## src/rtl/pipe_stage_buf.sv

```systemverilog
// rtl/pipe_stage_buf.sv - two-entry skid buffer between pipeline stages with flush, stall, halt and bubble count
module pipe_stage_buf #(
    parameter int               WIDTH    = 32,
    parameter int               HALT_BIT = 0,
    parameter int               CNT_W    = 16,
    parameter logic [WIDTH-1:0] RST_VAL  = '0
) (
    input  logic             CLK,
    input  logic             RST,
    input  logic             in_valid,
    output logic             in_ready,
    input  logic [WIDTH-1:0] in_data,
    output logic             out_valid,
    input  logic             out_ready,
    output logic [WIDTH-1:0] out_data,
    input  logic             stall,
    input  logic             flush,
    output logic             halted,
    output logic [1:0]       occupancy,
    output logic [CNT_W-1:0] bubble_cnt
);

    typedef enum logic [1:0] {
        EMPTY = 2'd0,
        ONE   = 2'd1,
        FULL  = 2'd2
    } state_t;

    state_t           state, state_n;
    logic [WIDTH-1:0] h_data, h_data_n;
    logic [WIDTH-1:0] s_data, s_data_n;
    logic             halted_n;
    logic             in_ready_reg, in_ready_n;
    logic [CNT_W-1:0] bubble_n;
    logic             h_valid, acc, emt, bubble_inc;

    assign h_valid    = (state != EMPTY);
    assign in_ready   = in_ready_reg && !RST;
    assign acc        = in_valid && in_ready && !stall && !flush;
    assign emt        = h_valid && out_ready && !stall && !flush;
    assign out_valid  = h_valid && !stall;
    assign out_data   = h_data;
    assign occupancy  = state;
    assign bubble_inc = out_ready && !out_valid && !stall && !flush;

    always_comb begin
        state_n  = state;
        h_data_n = h_data;
        s_data_n = s_data;
        if (flush) begin
            state_n  = EMPTY;
            h_data_n = RST_VAL;
            s_data_n = RST_VAL;
        end else begin
            case (state)
                EMPTY: begin
                    if (acc) begin
                        state_n  = ONE;
                        h_data_n = in_data;
                    end
                end
                ONE: begin
                    if (acc && emt) begin
                        h_data_n = in_data;
                    end else if (acc) begin
                        state_n  = FULL;
                        s_data_n = in_data;
                    end else if (emt) begin
                        state_n  = EMPTY;
                        h_data_n = RST_VAL;
                    end
                end
                FULL: begin
                    if (emt) begin
                        state_n  = ONE;
                        h_data_n = s_data;
                        s_data_n = RST_VAL;
                    end
                end
                default: begin
                    state_n  = EMPTY;
                    h_data_n = RST_VAL;
                    s_data_n = RST_VAL;
                end
            endcase
        end

        // Only a payload that actually leaves the buffer can raise halt
        halted_n   = halted || (emt && h_data[HALT_BIT]);
        in_ready_n = (state_n != FULL) && !halted_n;

        bubble_n = bubble_cnt;
        if (bubble_inc && (bubble_cnt != {CNT_W{1'b1}})) begin
            bubble_n = bubble_cnt + CNT_W'(1);
        end
    end

    always_ff @(posedge CLK) begin
        if (RST) begin
            state        <= EMPTY;
            h_data       <= RST_VAL;
            s_data       <= RST_VAL;
            halted       <= 1'b0;
            in_ready_reg <= 1'b1;
            bubble_cnt   <= '0;
        end else begin
            state        <= state_n;
            h_data       <= h_data_n;
            s_data       <= s_data_n;
            halted       <= halted_n;
            in_ready_reg <= in_ready_n;
            bubble_cnt   <= bubble_n;
        end
    end

endmodule

```

## config.mk

```make
export PLATFORM = asap7
export DESIGN_NAME = pipe_stage_buf
export DESIGN_NICKNAME = d
export VERILOG_FILES = /design/src/rtl/pipe_stage_buf.sv
export SDC_FILE = /design/constraint.sdc
export NUM_CORES = 1
export LEC_CHECK = 0
export ABC_AREA = 1
export ABC_CLOCK_PERIOD_IN_PS = 591
export BUFFER_PORTS_ARGS = -buffer_cell BUFx2_ASAP7_75t_R
export CAP_MARGIN = 10
export CORE_UTILIZATION = 40
export CORNER = WC
export DETAILED_ROUTE_END_ITERATION = 10
export GPL_TIMING_DRIVEN = 1
export HOLD_SLACK_MARGIN = 2.0
export SLEW_MARGIN = 10
export SYNTH_ARGS = -nofsm -noshare
export SYNTH_HDL_FRONTEND = slang
export SYNTH_SLANG_ARGS = --single-unit
```

## constraint.sdc

```tcl
# times in ps, capacitances in fF
create_clock -name CLK -period 591 [get_ports CLK]
set_input_delay 29.55 -clock CLK [delete_from_list [all_inputs] [get_ports CLK]]
set_output_delay 29.55 -clock CLK [all_outputs]
set_load 0.5 [all_outputs]
```

==> flow_results.org, run 1 <==
** Min path
- Critical hold path startpoint :: RST
- The path with the worst hold slack has its endpoint at bubble_cnt[2]$_SDFFE_PP0P_.
- Worst Hold Path Cells :: 3
- The tightest min-delay check is of the in2reg type.

** Floorplanning
- Row cnt :: 50
- The initial utilization of the core area, before any placement, comes to 0.410.
- Core area :: 185 sq um
- Die span in x :: 15.8 um
- Number of top-level pins :: 91
- Y dimension of the die :: about 16 um
- Die Outline Area :: around 250 sq um

** Global routing
- Maximum number of pins on one net before global-route repair :: 47
- Global-route usage over all layers :: 0.0760
- First-pass GRT wire length :: 2.44 mm
- Summed over all layers, the global routing overflow is 0.
- Via count of the first global-routing pass :: ~5100

** Worst setup path
- Sort of element at the end of the critical path :: flop
- Walking the worst path, the cells encountered are AND2x2, BUFx2, AOI21x1, INVx3, BUFx5, AO21x1, NOR2x2.
- Cell depth of the worst flop-to-flop path :: 7
- The endpoint identified for the worst register-to-register timing path is out_data[25]$_SDFFE_PP0P_.
- Crit path launch type :: flop
- Kind of critical path :: reg2reg
- Crit-path leading delay family :: buffers and inverters
- Data on the critical path arrives at its endpoint at roughly 570 ps.
- WP buf/inv :: 3
- Data on the critical path is required at its endpoint by 667 ps.
- FF-to-FF setup slack :: 98 ps
- Critical-path maximum fanout :: 27
- For this design, the slowest cell found on the critical path is DFFHQNx2_ASAP7_75t_R.
- The worst register-to-register path begins at occupancy[1]$_SDFF_PP0_.
- On the worst path, the slowest cell contributes a delay of 129 ps.

** STA
- For the final database, setup skew stands at 6.42 ps.
- For the pin with the worst max-slew slack, the measured transition is approximately 250 ps.
- Setup violations remaining at the end of the flow were counted as 0.
- Setup Total Neg Slack :: 0 ps
- Max-slew violations :: 0
- Setup repair after global routing left no endpoint under its margin.
- Total count of hold-check failures in the final report :: 0
- Headroom to the max-slew limit :: 0.206
- In the finished design, the share of the clock period the worst path needs comes to 0.834.
- Post-route minimum period :: 493 ps
- Derived from the worst setup path, the maximum achievable clock frequency is 2030 MHz.

** Detailed routing
- Routed Antenna Nets :: 0
- Avg Vias per Cell :: about 6.6
- After detailed routing, the number of remaining DRC violations is 0.
- Detailed routing inserted a total of between 5000 and 6000 vias.
- Number of iterations in the first detailed-routing pass :: 4
- The detailed router finished its first iteration with 167 violations.
- Dividing the detail-routed wire length by the instance count gives 1.88 um.
- Wires add up to 1.51 mm.

** Clock network
- Maximum clock insertion buffer count :: 2
- After clock tree synthesis, the repair step resized 0 gates.
- H-tree depth :: 3
- Number of buffers created by CTS :: 9
- Hold-fix buffers, CTS :: 1
- Once the clock tree was built, the setup fixing pass inserted 0 buffers.
- CTS tree :: done
- Total number of clock tree sinks :: 84
- Clock-pin slew was measured on the worst setup and hold paths at slightly below 40 ps.
- CTS placed an instance of BUFx4_ASAP7_75t_R at the clock tree root.
- Insertion delay of the later-clocked pin in the worst-skew pair :: 94 ps

** Yosys
- Each instance of the synthesized netlist takes up on average roughly 0.12 sq um.
- Post-Syn Instances :: 631
- After synthesis, the largest family of logic cells by area is simple AND/OR/NAND/NOR gates.
- The compound-gate portion of the synthesized area was 0.255.
- Synth cell types :: 27
- In this run the cell area of the synthesized design comes to 75.9 sq um.
- Arithmetic-cell share of the synthesized area counting full adders, half adders and majority gates :: 0.00173
- XOR/XNOR Fraction of Synth Area :: 0.0169
- Simple-gate share of the synthesized area :: 0.294
- For this run, the number of Yosys warnings is 1.
- #FFs+latches synth :: 84
- Portion of the post-synthesis area used by sequential elements :: 0.323
- Synthesis produced a netlist with a net count of about 670.

** Place
- Post-detail-place hpwl :: around 1.1 mm
- GP Congestion :: 0.558
- Quantity of I/O buffers inserted on ports :: 90
- Number of cells in the design after placement :: just under 800
- Once placement finished, the instance area stood at 82.4 sq um.

** Power
- Peak VDD IR :: 0.870 mV
- In this run the static leakage power is 1120 nW.
- Pwr per Cell Area :: 2860 mW/mm^2

** Final layout
- Diodes inserted :: 0
- Share of cells above drive strength 1 :: 0.313
- After filler insertion, the fill cell instance count of the layout stands at 966.
- In the final design database the tool counted 737 nets.
- At the end of the flow the core is filled with cells to 0.454.
- Summing all multi-input logic gate instances after layout gives 43.1 sq um.
- From synthesis to final layout, the design area changed by 10.7%.
- Register area :: 24.5 sq um
- Final instance count without filler cells :: between 800 and 900
- Post-Layout Inst Area :: approximately 84 sq um

** Outcome
- The flow ran to the end, and the final reports show no timing, DRC or antenna violations.

** Run
- Max-cap violations in this run came to 0.
## tightest hold or removal path: cells and delay by family
family / cells / cell delay, ps
AOI/OAI and AO/OA: 1 / 24
buffers and inverters: 2 / 76
## routing by layer
| layer | track usage | part of all wire | vias to the layer above | routed length, um |
|---|---|---|---|---|
| M1 | - | - | 2190 | - |
| M2 | 0.188 | 0.42 | 2817 | 642 |
| M3 | 0.136 | 0.45 | 253 | 685 |
| M4 | 0.0232 | 0.082 | 56 | 124 |
| M5 | 0.0268 | 0.038 | 0 | 58 |
| M6 | 0 | 0 | 0 | 0 |
| M7 | 0 | 0 | - | 0 |
## cells in the mapped netlist
library cell | count | area, sq um
MAJx2_ASAP7_75t_R | 1 | 0.131
AO21x1_ASAP7_75t_R | 65 | 5.69
XOR2x2_ASAP7_75t_R | 8 | 1.28
BUFx2_ASAP7_75t_R | 34 | 2.48
NOR2x2_ASAP7_75t_R | 43 | 6.27
BUFx3_ASAP7_75t_R | 10 | 0.875
AOI211x1_ASAP7_75t_R | 1 | 0.175
INVx2_ASAP7_75t_R | 2 | 0.117
AND2x2_ASAP7_75t_R | 4 | 0.350
NAND3x1_ASAP7_75t_R | 3 | 0.481
NAND2x1_ASAP7_75t_R | 34 | 2.97
AND3x1_ASAP7_75t_R | 73 | 6.39
INVx1_ASAP7_75t_R | 84 | 3.67
OA21x2_ASAP7_75t_R | 34 | 3.47
INVx4_ASAP7_75t_R | 1 | 0.0875
OR3x1_ASAP7_75t_R | 6 | 0.525
NAND3x2_ASAP7_75t_R | 1 | 0.292
AOI21x1_ASAP7_75t_R | 48 | 5.60
OAI21x1_ASAP7_75t_R | 9 | 1.05
NAND2x2_ASAP7_75t_R | 2 | 0.292
NOR3x1_ASAP7_75t_R | 3 | 0.481
BUFx12f_ASAP7_75t_R | 2 | 0.525
NOR2x1_ASAP7_75t_R | 49 | 4.29
AO22x1_ASAP7_75t_R | 26 | 3.41
DFFHQNx1_ASAP7_75t_R | 84 | 24.5
INVx3_ASAP7_75t_R | 1 | 0.0729
BUFx6f_ASAP7_75t_R | 3 | 0.437
## cell families (layout without fill, tap and decap cells)
family / count (synthesis) / count (layout)
compound gates: 183 / 183
buf+inv: 137 / 209
xor+xnor: 8 / 8
simple gates: 218 / 218
fa+ha+maj: 1 / 1
flops: 84 / 84
## power breakdown
| group | leakage, nW | internal, W | switching [W] |
|---|---|---|---|
| Combinational | 883 | 0.0000112 | 0.0000153 |
| Sequential | 213 | 0.000133 | 0.000000785 |
| Clock | 26.2 | 0.0000307 | 0.0000478 |
## layout make-up
type / instances / area share
Clock buffer: 10 / 0.0134
Clock inverter: 5 / 0.00521
Inverter: 88 / 0.0472
Multi-Input combinational cell: 410 / 0.514
Sequential cell: 84 / 0.292
Tap cell: 100 / 0.0347
Timing Repair Buffer: 106 / 0.0942
## layout by cell type, fill, tap and decap left out, types with 8 or more instances in the layout
master and count:
AND3x1_ASAP7_75t_R 73, AO21x1_ASAP7_75t_R 65, AO22x1_ASAP7_75t_R 26, AOI21x1_ASAP7_75t_R 48, BUFx2_ASAP7_75t_R 101, BUFx4_ASAP7_75t_R 9, DFFHQNx1_ASAP7_75t_R 83, INVx1_ASAP7_75t_R 83
NAND2x1_ASAP7_75t_R 34, NOR2x1_ASAP7_75t_R 49, NOR2x2_ASAP7_75t_R 43, OA21x2_ASAP7_75t_R 34, OAI21x1_ASAP7_75t_R 9, XOR2x2_ASAP7_75t_R 8
## worst max path at each step
stage | start | endpoint | slack [ps] | cells after the start
6_report | occupancy[1]$_SDFF_PP0_ | out_data[25]$_SDFFE_PP0P_ | 98 | 7
5_1_grt | occupancy[0]$_SDFF_PP0_ | out_data[31]$_SDFFE_PP0P_ | 76 | 7
4_1_cts | occupancy[0]$_SDFF_PP0_ | out_data[31]$_SDFFE_PP0P_ | 97 | 7
3_5_place_dp | occupancy[1]$_SDFF_PP0_ | out_data[30]$_SDFFE_PP0P_ | 99 | 7
3_3_place_gp | occupancy[1]$_SDFF_PP0_ | out_data[13]$_SDFFE_PP0P_ | 112 | 7
2_1_floorplan | occupancy[1]$_SDFF_PP0_ | out_data[27]$_SDFFE_PP0P_ | 161 | 7
## stage by stage
step | hold WS (ps) | power (W) | worst slack [ps]
2_1_floorplan | 67.1 | 0.000161 | 161
3_3_place_gp | 78.4 | 0.000167 | 112
3_5_place_dp | 79.4 | 0.000167 | 98.9
4_1_cts | 8.34 | 0.000242 | 96.9
5_1_grt | 5.55 | 0.000248 | 76.0
6_report | 12.8 | 0.000240 | 98.2
(Power assumes the default switching activity.)
==> run 2, diff against run 1 <==
ABC_AREA = 0   (was 1)
ABC_CLOCK_PERIOD_IN_PS = 410   (was 591)
clock period = 410 ps   (was 591 ps; I/O delays follow)
==> flow_results.org, run 2 <==
** Global routing
- Maximum number of pins on one net before global-route repair :: 35 (-26%)
- The global-route wire length before repair came to 2.20 mm (-9.7%).
- The global-route usage over all layers was 0.0777 (+0.00177).
- Total grt overflow :: 0 (unchanged)
- Via count of the first global-routing pass :: 4827 (-4.4%)

** Yosys
- Largest family of logic cells by synthesized area :: simple AND/OR/NAND/NOR gates
- Dominant cell type by area after synthesis :: DFFHQNx1_ASAP7_75t_R
- #FFs+latches synth :: 84 (unchanged)
- After synthesis, the cell types taking the most area are DFFHQNx1_ASAP7_75t_R (38%), NOR2x1_ASAP7_75t_R (10%), AND3x1_ASAP7_75t_R (9.5%).
- The cell count after synthesis came to 528 (-16%).
- In the synthesized netlist the dominant register cell turns out to be DFFHQNx1_ASAP7_75t_R.
- The xor and xnor fraction of the mapped netlist area came to 0.00496 (-0.0119).
- Post-synthesis instance area :: 64.7 sq um (-15%)
- Counting instances in the post-synthesis netlist gives the leading cell types as DFFHQNx1_ASAP7_75t_R (84), NOR2x1_ASAP7_75t_R (74), AND3x1_ASAP7_75t_R (70), INVx1_ASAP7_75t_R (51), OA21x2_ASAP7_75t_R (41).
- The number of nets produced by synthesis is 566 (-15%).
- Synth cell types :: 27 (unchanged)
- The simple-gate area share of the yosys netlist came to 0.282 (-0.0122).
- Count of synthesis-stage warnings from yosys :: 1 (unchanged)
- Most numerous cell in the Yosys netlist :: DFFHQNx1_ASAP7_75t_R
- The compound-gate portion of the synthesized area was 0.231 (-0.0241).
- Post-synthesis average cell area :: 0.123 sq um (+1.9%)
- The adder-cell share of the synthesized area is 0 (-0.00173).
- Portion of the post-synthesis area used by sequential elements :: 0.379 (+0.0558)
- Ys async rst share :: 0 (unchanged)
- Share of the synthesized area in the top cell type :: 0.379 (+0.0558)

** Detailed routing
- The final wirelength came to 1.40 mm (-7.5%).
- The initial DRC count came to 180 (+7.8%).
- Via Count :: 5204 (-2.1%)
- The routed wirelength normalized by instance count came to 1.82 um (-3.5%).
- DRC violations left :: 0 (unchanged)
- Avg Vias per Cell :: 6.76 (+2.1%)
- Routed Antenna Nets :: 0 (unchanged)
- The total iterations of the first detailed-routing run came to 4 (unchanged).

** Floorplanning
- The vertical die dimension was 14.7 um (-6.7%).
- The effective utilization at floorplan was 0.411 (+0.000626).
- The boundary pin count came to 91 (unchanged).
- The floorplan die area is 217 sq um (-13%).
- The number of placement rows came to 46 (-8.0%).
- Core area :: 158 sq um (-15%)
- Die span in x :: 14.7 um (-6.7%)

** Place
- The count of buffers from port buffering came to 90 (unchanged).
- The post-placement setup slack is -10.8 ps (-110 ps).
- GP Congestion :: 0.527 (-5.6%)
- The total placed instance area came to 73.1 sq um (-11%).
- Post-detail-place hpwl :: 926 um (-14%)

** Worst setup path
- Worst path cell trace :: OR4x1, OR2x2, AO221x2, BUFx12f, NAND2x1, AND3x1
- The setup path with the least slack is of type reg2reg.
- FF-to-FF setup slack :: -9 ps (-107 ps)
- The cell depth of the worst flop-to-flop path was 6 (-1).
- The buffers plus inverters on the worst setup path came to 1 (-2).
- The top fanout value on the critical path came to 32 (+19%).
- The delay of the slowest cell on the worst path was 86 ps (-42 ps).
- Crit path launch type :: flop
- Startpoint of the worst setup timing path :: in_ready_reg$_SDFF_PP1_
- Terminus of the critical flop-to-flop path :: out_data[7]$_SDFFE_PP0P_
- Sort of element at the end of the critical path :: flop
- Library cell contributing the largest single delay on the critical path :: DFFHQNx1_ASAP7_75t_R
- End point of the critical path :: out_data[7]$_SDFFE_PP0P_
- The data required time at the worst endpoint came to 481 ps (-186 ps).
- R2R Path Start :: in_ready_reg$_SDFF_PP1_
- The critical path depth in cells came to 6 (-1).
- Arrival time reported for the critical path endpoint :: 490 ps (-78 ps)
- Crit-path leading delay family :: simple AND/OR/NAND/NOR gates

** Power
- Peak VDD IR :: 1.46 mV (+67%)
- Clock group share of total power :: 0.334 (+0.007)
- Pwr per Cell Area :: 4290 mW/mm^2 (+50%)
- The net switching power is 0.0000812 W (+27%).
- The sequential share of power was 0.562 (+0.003).
- Design internal power :: 0.000263 W (+50%)
- Combinational fraction of design power :: 0.105 (-0.009)
- The switching portion of total power came to 0.235 (-0.0305).
- The leakage power of the design was 1170 nW (+4.6%).

** Clock network
- The register clock-pin slew on the reported worst setup and hold paths is 37 ps (-3 ps).
- The number of buffers added by the clock tree synthesis step came to 9 (unchanged).
- Insertion delay of the later-clocked pin in the worst-skew pair :: 93 ps (about the same)
- CTS root buffer :: BUFx4_ASAP7_75t_R
- The maximum buffer depth of the clock tree came to 2 (unchanged).
- Total number of clock tree sinks :: 84 (unchanged)
- The H-tree depth is 3 (unchanged).
- CTS tree :: done

** STA
- The maximum achievable frequency came to 2390 MHz (+18%).
- Total count of hold-check failures in the final report :: 0 (unchanged)
- Setup Total Neg Slack :: -287 ps (-287 ps)
- Tcrit/Tclk final :: 1.02 (+0.189)
- Unrepaired setup endpoints after global routing :: yes
- The number of max-slew violations in the final report was 0 (unchanged).
- The post-route worst setup slack came to -9.18 ps (-107 ps).
- The minimum clock period is 419 ps (-73.6 ps).
- The slew of the pin with the lowest slew margin is 157 ps (-96.8 ps).
- Clock skew after layout :: 6.19 ps (-0.229 ps)
- Final count of negative-setup-slack endpoints :: 56 (+56)
- Headroom to the max-slew limit :: 0.509 (+0.302)

** Final layout
- Share of cells above drive strength 1 :: 0.401 (+0.0882)
- Post-Layout Inst Area :: 80.4 sq um (-4.3%)
- The area growth from synthesis to layout is 24.3%.
- Diodes inserted :: 0 (unchanged)
- Net count reported at finish :: 711 (-3.5%)
- The count of filler cells inserted in the layout was 876 (-9.3%).
- Most frequent cells in the layout :: BUFx2_ASAP7_75t_R (165), DFFHQNx1_ASAP7_75t_R (82), NOR2x1_ASAP7_75t_R (74), AND3x1_ASAP7_75t_R (69), INVx1_ASAP7_75t_R (51)
- Leaving out fill and tap cells, the most frequent cell in the layout is BUFx2_ASAP7_75t_R.
- Final design utilization :: 0.510 (+0.0565)

** Outcome
- The checks that failed: negative setup slack.
- Result of the run :: complete, but fails checks

** Min path
- Type of the tightest min-delay check :: in2reg

** Run
- The max-capacitance violation count came to 0 (unchanged).
==> run 2: cells by family (layout without fill, tap and decap cells) <==
logic type	Yosys count	in the layout
buf+inv	103	253
flops	84	84
compound gates	132	132
simple gates	207	207
xor+xnor	2	2
==> run 2: power groups by stage <==
stage | Combinational, W | Clock, W | Sequential, W
after floorplan | 0.0000193 | 0 | 0.000202
after global placement | 0.0000305 | 0 | 0.000202
after detailed placement | 0.0000306 | 0 | 0.000202
after CTS | 0.0000355 | 0.000117 | 0.000194
after global routing | 0.0000382 | 0.000123 | 0.000194
final | 0.0000361 | 0.000115 | 0.000194
==> run 2: through the flow <==
step | power, W | hold WS [ps] | instances
after floorplan | 0.000221 | 14.2 | 528
after global placement | 0.000232 | 81.6 | 699
after detailed placement | 0.000232 | 83.4 | 699
after CTS | 0.000347 | 5.03 | 751
after global routing | 0.000355 | 3.05 | 770
final | 0.000345 | 9.50 | 770
==> run 2: worst min-delay path, delay by kind of cell <==
kind	cells	cell delay, ps
compound gates	1	57
buf+inv	1	25
simple gates	1	23
==> run 2: area by class of cell <==
class	instances	area (sq um)	share of cell area
tap	92	2.68	0.0334
sequential	84	24.5	0.305
inverter	53	2.35	0.0292
timing repair buffer	184	15.4	0.192
multi-input combinational	341	33.8	0.420
clock buffer	15	1.57	0.0196
clock inverter	1	0.0729	0.000907
==> run 2: worst min-delay path by stage <==
| stage | cells past startpoint | slack, ps | endpoint | start |
|---|---|---|---|---|
| 3_3_place_gp | 3 | 82 | bubble_cnt[1]$_SDFFE_PP0P_ | RST |
| 2_1_floorplan | 1 | 14 | bubble_cnt[1]$_SDFFE_PP0P_ | RST |
| 5_1_grt | 3 | 3 | occupancy[1]$_SDFF_PP0_ | flush |
| 3_5_place_dp | 3 | 83 | bubble_cnt[1]$_SDFFE_PP0P_ | RST |
| 4_1_cts | 3 | 5 | occupancy[1]$_SDFF_PP0_ | flush |
| 6_report | 3 | 9 | occupancy[1]$_SDFF_PP0_ | flush |
==> run 2: repair_timing <==
| item | CTS | global route |
|---|---|---|
| hold buffers | 35 | 0 |
| gates cloned | 0 | 4 |
| setup buffers | 1 | 15 |
| hold endpoints to repair | 67 | 0 |
| resized for setup | 9 | 22 |
| setup endpoints to repair | 66 | 72 |
| pin swaps | 8 | 14 |
==> run 2: routing by layer <==
| metal | track usage | wire length (um) | share of wire |
|---|---|---|---|
| M7 | 0 | 0 | 0 |
| M6 | 0 | 0 | 0 |
| M5 | 0.0301 | 54 | 0.039 |
| M4 | 0.0232 | 112 | 0.080 |
| M3 | 0.145 | 640 | 0.46 |
| M2 | 0.184 | 591 | 0.42 |
==> run 3, diff against run 2 <==
ABC_CLOCK_PERIOD_IN_PS = not set   (was 410)
CORE_UTILIZATION = 51   (was 40)
GPL_TIMING_DRIVEN = not set   (was 1)
PLACE_DENSITY = 0.78   (was not set)
==> flow_results.org, run 3 (synthesis results as in run 2) <==
** Final layout
- Area grow syn2layout :: 23.1%
- The share of layout cells above drive strength 1 is 0.399 (-0.00235).
- Final design utilization :: 0.640 (+0.130)
- In the layout the commonest cells are BUFx2_ASAP7_75t_R (170), DFFHQNx1_ASAP7_75t_R (82), NOR2x1_ASAP7_75t_R (74), AND3x1_ASAP7_75t_R (70), INVx1_ASAP7_75t_R (51).
- The final net count is 716 (+0.70%).
- The final antenna diode count was 0 (unchanged).
- The area of all placed cells without fillers is 79.6 sq um (-0.98%).
- Most frequent standard cell in the layout excluding fill and tap cells :: BUFx2_ASAP7_75t_R

** Clock network
- The register clock-pin slew on the reported worst setup and hold paths was 38 ps (about the same).
- Clock tree synthesis selected as its root buffer the cell BUFx4_ASAP7_75t_R.
- The maximum buffer depth of the clock tree came to 2 (unchanged).
- The number of sinks handled by clock tree synthesis is 84 (unchanged).
- Number of buffers created by CTS :: 9 (unchanged)
- The H-tree depth was 3 (unchanged).
- The clock latency reported for the late side of the worst-skew pair came to 94 ps (about the same).
- CTS tree :: done

** Worst setup path
- Among all stages on the critical path, the largest delay is contributed by DFFHQNx3_ASAP7_75t_R.
- The data required time at the worst endpoint is 483 ps (+2 ps).
- In this run the critical register-to-register path is captured at out_data[1]$_SDFFE_PP0P_.
- The top fanout value on the critical path came to 26 (-19%).
- Arrival time reported for the critical path endpoint :: 487 ps (-3 ps)
- R2R Path Start :: occupancy[1]$_SDFF_PP0_
- The cell depth of the worst flop-to-flop path was 6 (unchanged).
- Sort of element at the end of the critical path :: flop
- STA classifies the critical path startpoint as a flop.
- The critical path goes through INVx2, OA211x2, AND4x1, BUFx6f, AO221x1, AND3x1.
- The minimum setup slack among reg-to-reg paths came to -4 ps (+5 ps).
- The critical path is of the reg2reg type.
- Largest stage delay on the critical path :: 132 ps (+46 ps)

** Global routing
- Via count of the first global-routing pass :: 4776 (-1.1%)
- The largest net degree at the start of global routing is 67 (+91%).
- First-pass GRT wire length :: 2.09 mm (-5.2%)
- The global-route usage over all layers is 0.0891 (+0.0114).
- Total grt overflow :: 0 (unchanged)

** Detailed routing
- Wire length the detailed router placed on M2 :: 483 um (-18%)
- Wire length per cell after detailed routing :: 1.68 um (-7.6%)
- The final wirelength came to 1.28 mm (-8.3%).
- The detailed-routed wire length on M3 came to 613 um (-4.2%).
- 1st-iter DRT viols :: 140 (-22%)
- DRC violations left :: 0 (unchanged)
- Number of iterations in the first detailed-routing pass :: 4 (unchanged)
- The M4 routed wirelength was 127 um (+13%).
- Routed Antenna Nets :: 0 (unchanged)
- The average via count per standard cell is 6.81 (+0.75%).
- The via count was 5202 (-0.038%).

** Power
- Post-layout power :: 0.000347 W (+0.51%)
- The power density normalized to cell area was 4350 mW/mm^2 (+1.5%).
- The leakage power of the design is 1130 nW (-3.5%).
- Peak VDD IR :: 3.41 mV (+130%)

** Floorplanning
- Core area :: 124 sq um (-21%)
- Die Outline Area :: 176 sq um (-19%)
- The vertical die dimension came to 13.3 um (-9.9%).
- The number of placement rows is 41 (-11%).
- The effective utilization at floorplan came to 0.520 (+0.110).
- Die span in x :: 13.3 um (-9.9%)
- The boundary pin count came to 91 (unchanged).

** Min path
- The path with the worst hold slack has its endpoint at s_data[25]$_SDFFE_PP0P_.
- In this run the worst hold path is classified as in2reg.
- Worst Hold Path Cells :: 4 (+1)
- Critical hold path startpoint :: in_data[25]

** STA
- Tcrit/Tclk final :: 1.01 (-0.0126)
- Total count of hold-check failures in the final report :: 0 (unchanged)
- Transition time at the pin with the least slew margin :: 176 ps (+18.4 ps)
- Max-slew violations :: 0 (unchanged)
- The post-route worst setup slack is -4.00 ps (+5.18 ps).
- The maximum achievable frequency is 2420 MHz (+1.3%).
- Post-route minimum period :: 414 ps (-5.18 ps)
- The worst-case hold slack came to 10.7 ps (+1.19 ps).
- The final count of negative-setup-slack endpoints is 24 (-57%).
- Headroom to the max-slew limit :: 0.451 (-0.0577)
- Setup repair after global routing could not meet its margin everywhere.
- Clock skew after layout :: 6.68 ps (+0.482 ps)
- Setup Total Neg Slack :: -46.7 ps (+241 ps)

** Place
- Quantity of I/O buffers inserted on ports :: 90 (unchanged)
- The placer's final routability congestion estimate is 0.540 (+2.6%).
- Post-detail-place hpwl :: 866 um (-6.5%)
- The total placed instance area is 73.7 sq um (+0.86%).

** Run
- The max-capacitance violation count came to 0 (unchanged).

** Outcome
- The run finished, with violations left.
- Failing checks :: negative setup slack
-- run 3: worst max-delay path, delay by kind of cell (launching register included) --
| kind | cells | cell delay, ps |
|---|---|---|
| flip-flops | 1 | 132 |
| AO/OA/AOI/OAI | 2 | 94 |
| AND/OR/NAND/NOR | 2 | 93 |
| buffers and inverters | 2 | 67 |
-- run 3: report_power, final --
group,switching (W),internal [W],leakage [nW]
Sequential,0.00000116,0.000192,214
Clock,0.0000622,0.0000545,27.6
Combinational,0.0000170,0.0000183,892
Total,0.0000803,0.000265,1130
-- run 3: routing by layer --
metal / GRT usage / share of wire
M7: 0 / 0
M4: 0.0324 / 0.099
M3: 0.176 / 0.48
M5: 0.0357 / 0.045
M6: 0 / 0
M2: 0.194 / 0.38
-- run 3: area by class of cell --
class / count / area (sq um)
flip-flops and latches: 84 / 24.5
repair buffers: 189 / 15.1
clock buffers: 15 / 1.66
well taps: 82 / 2.39
inverters: 53 / 2.35
fillers: 703 / 44.7
multi-input cells: 341 / 33.6
-- run 3: worst max path at each step --
stage | startpoint | to | slack (ps) | cells past startpoint
after floorplan | bubble_cnt[12]$_SDFFE_PP0P_ | bubble_cnt[6]$_SDFFE_PP0P_ | -37 | 6
after detailed placement | flush | out_data[21]$_SDFFE_PP0P_ | -5 | 8
final | occupancy[1]$_SDFF_PP0_ | out_data[1]$_SDFFE_PP0P_ | -4 | 6
after CTS | in_ready_reg$_SDFF_PP1_ | s_data[12]$_SDFFE_PP0P_ | -3 | 8
after global routing | in_ready_reg$_SDFF_PP1_ | s_data[10]$_SDFFE_PP0P_ | -16 | 8
after global placement | occupancy[1]$_SDFF_PP0_ | out_data[21]$_SDFFE_PP0P_ | -2 | 6
-- run 3: repair_timing --
action	in CTS	in global routing
setup buffers	5	7
resized for setup	7	7
gates cloned	1	0
setup endpoints to repair	51	69
pin swaps	1	5
hold buffers	35	1
hold endpoints to repair	67	1
-- run 3: stage by stage --
stage | cells | worst slack, ps
after CTS | 756 | -2.73
after global routing | 764 | -15.9
after detailed placement | 700 | -5.05
after floorplan | 528 | -37.0
after global placement | 700 | -2.21
final | 764 | -4.00
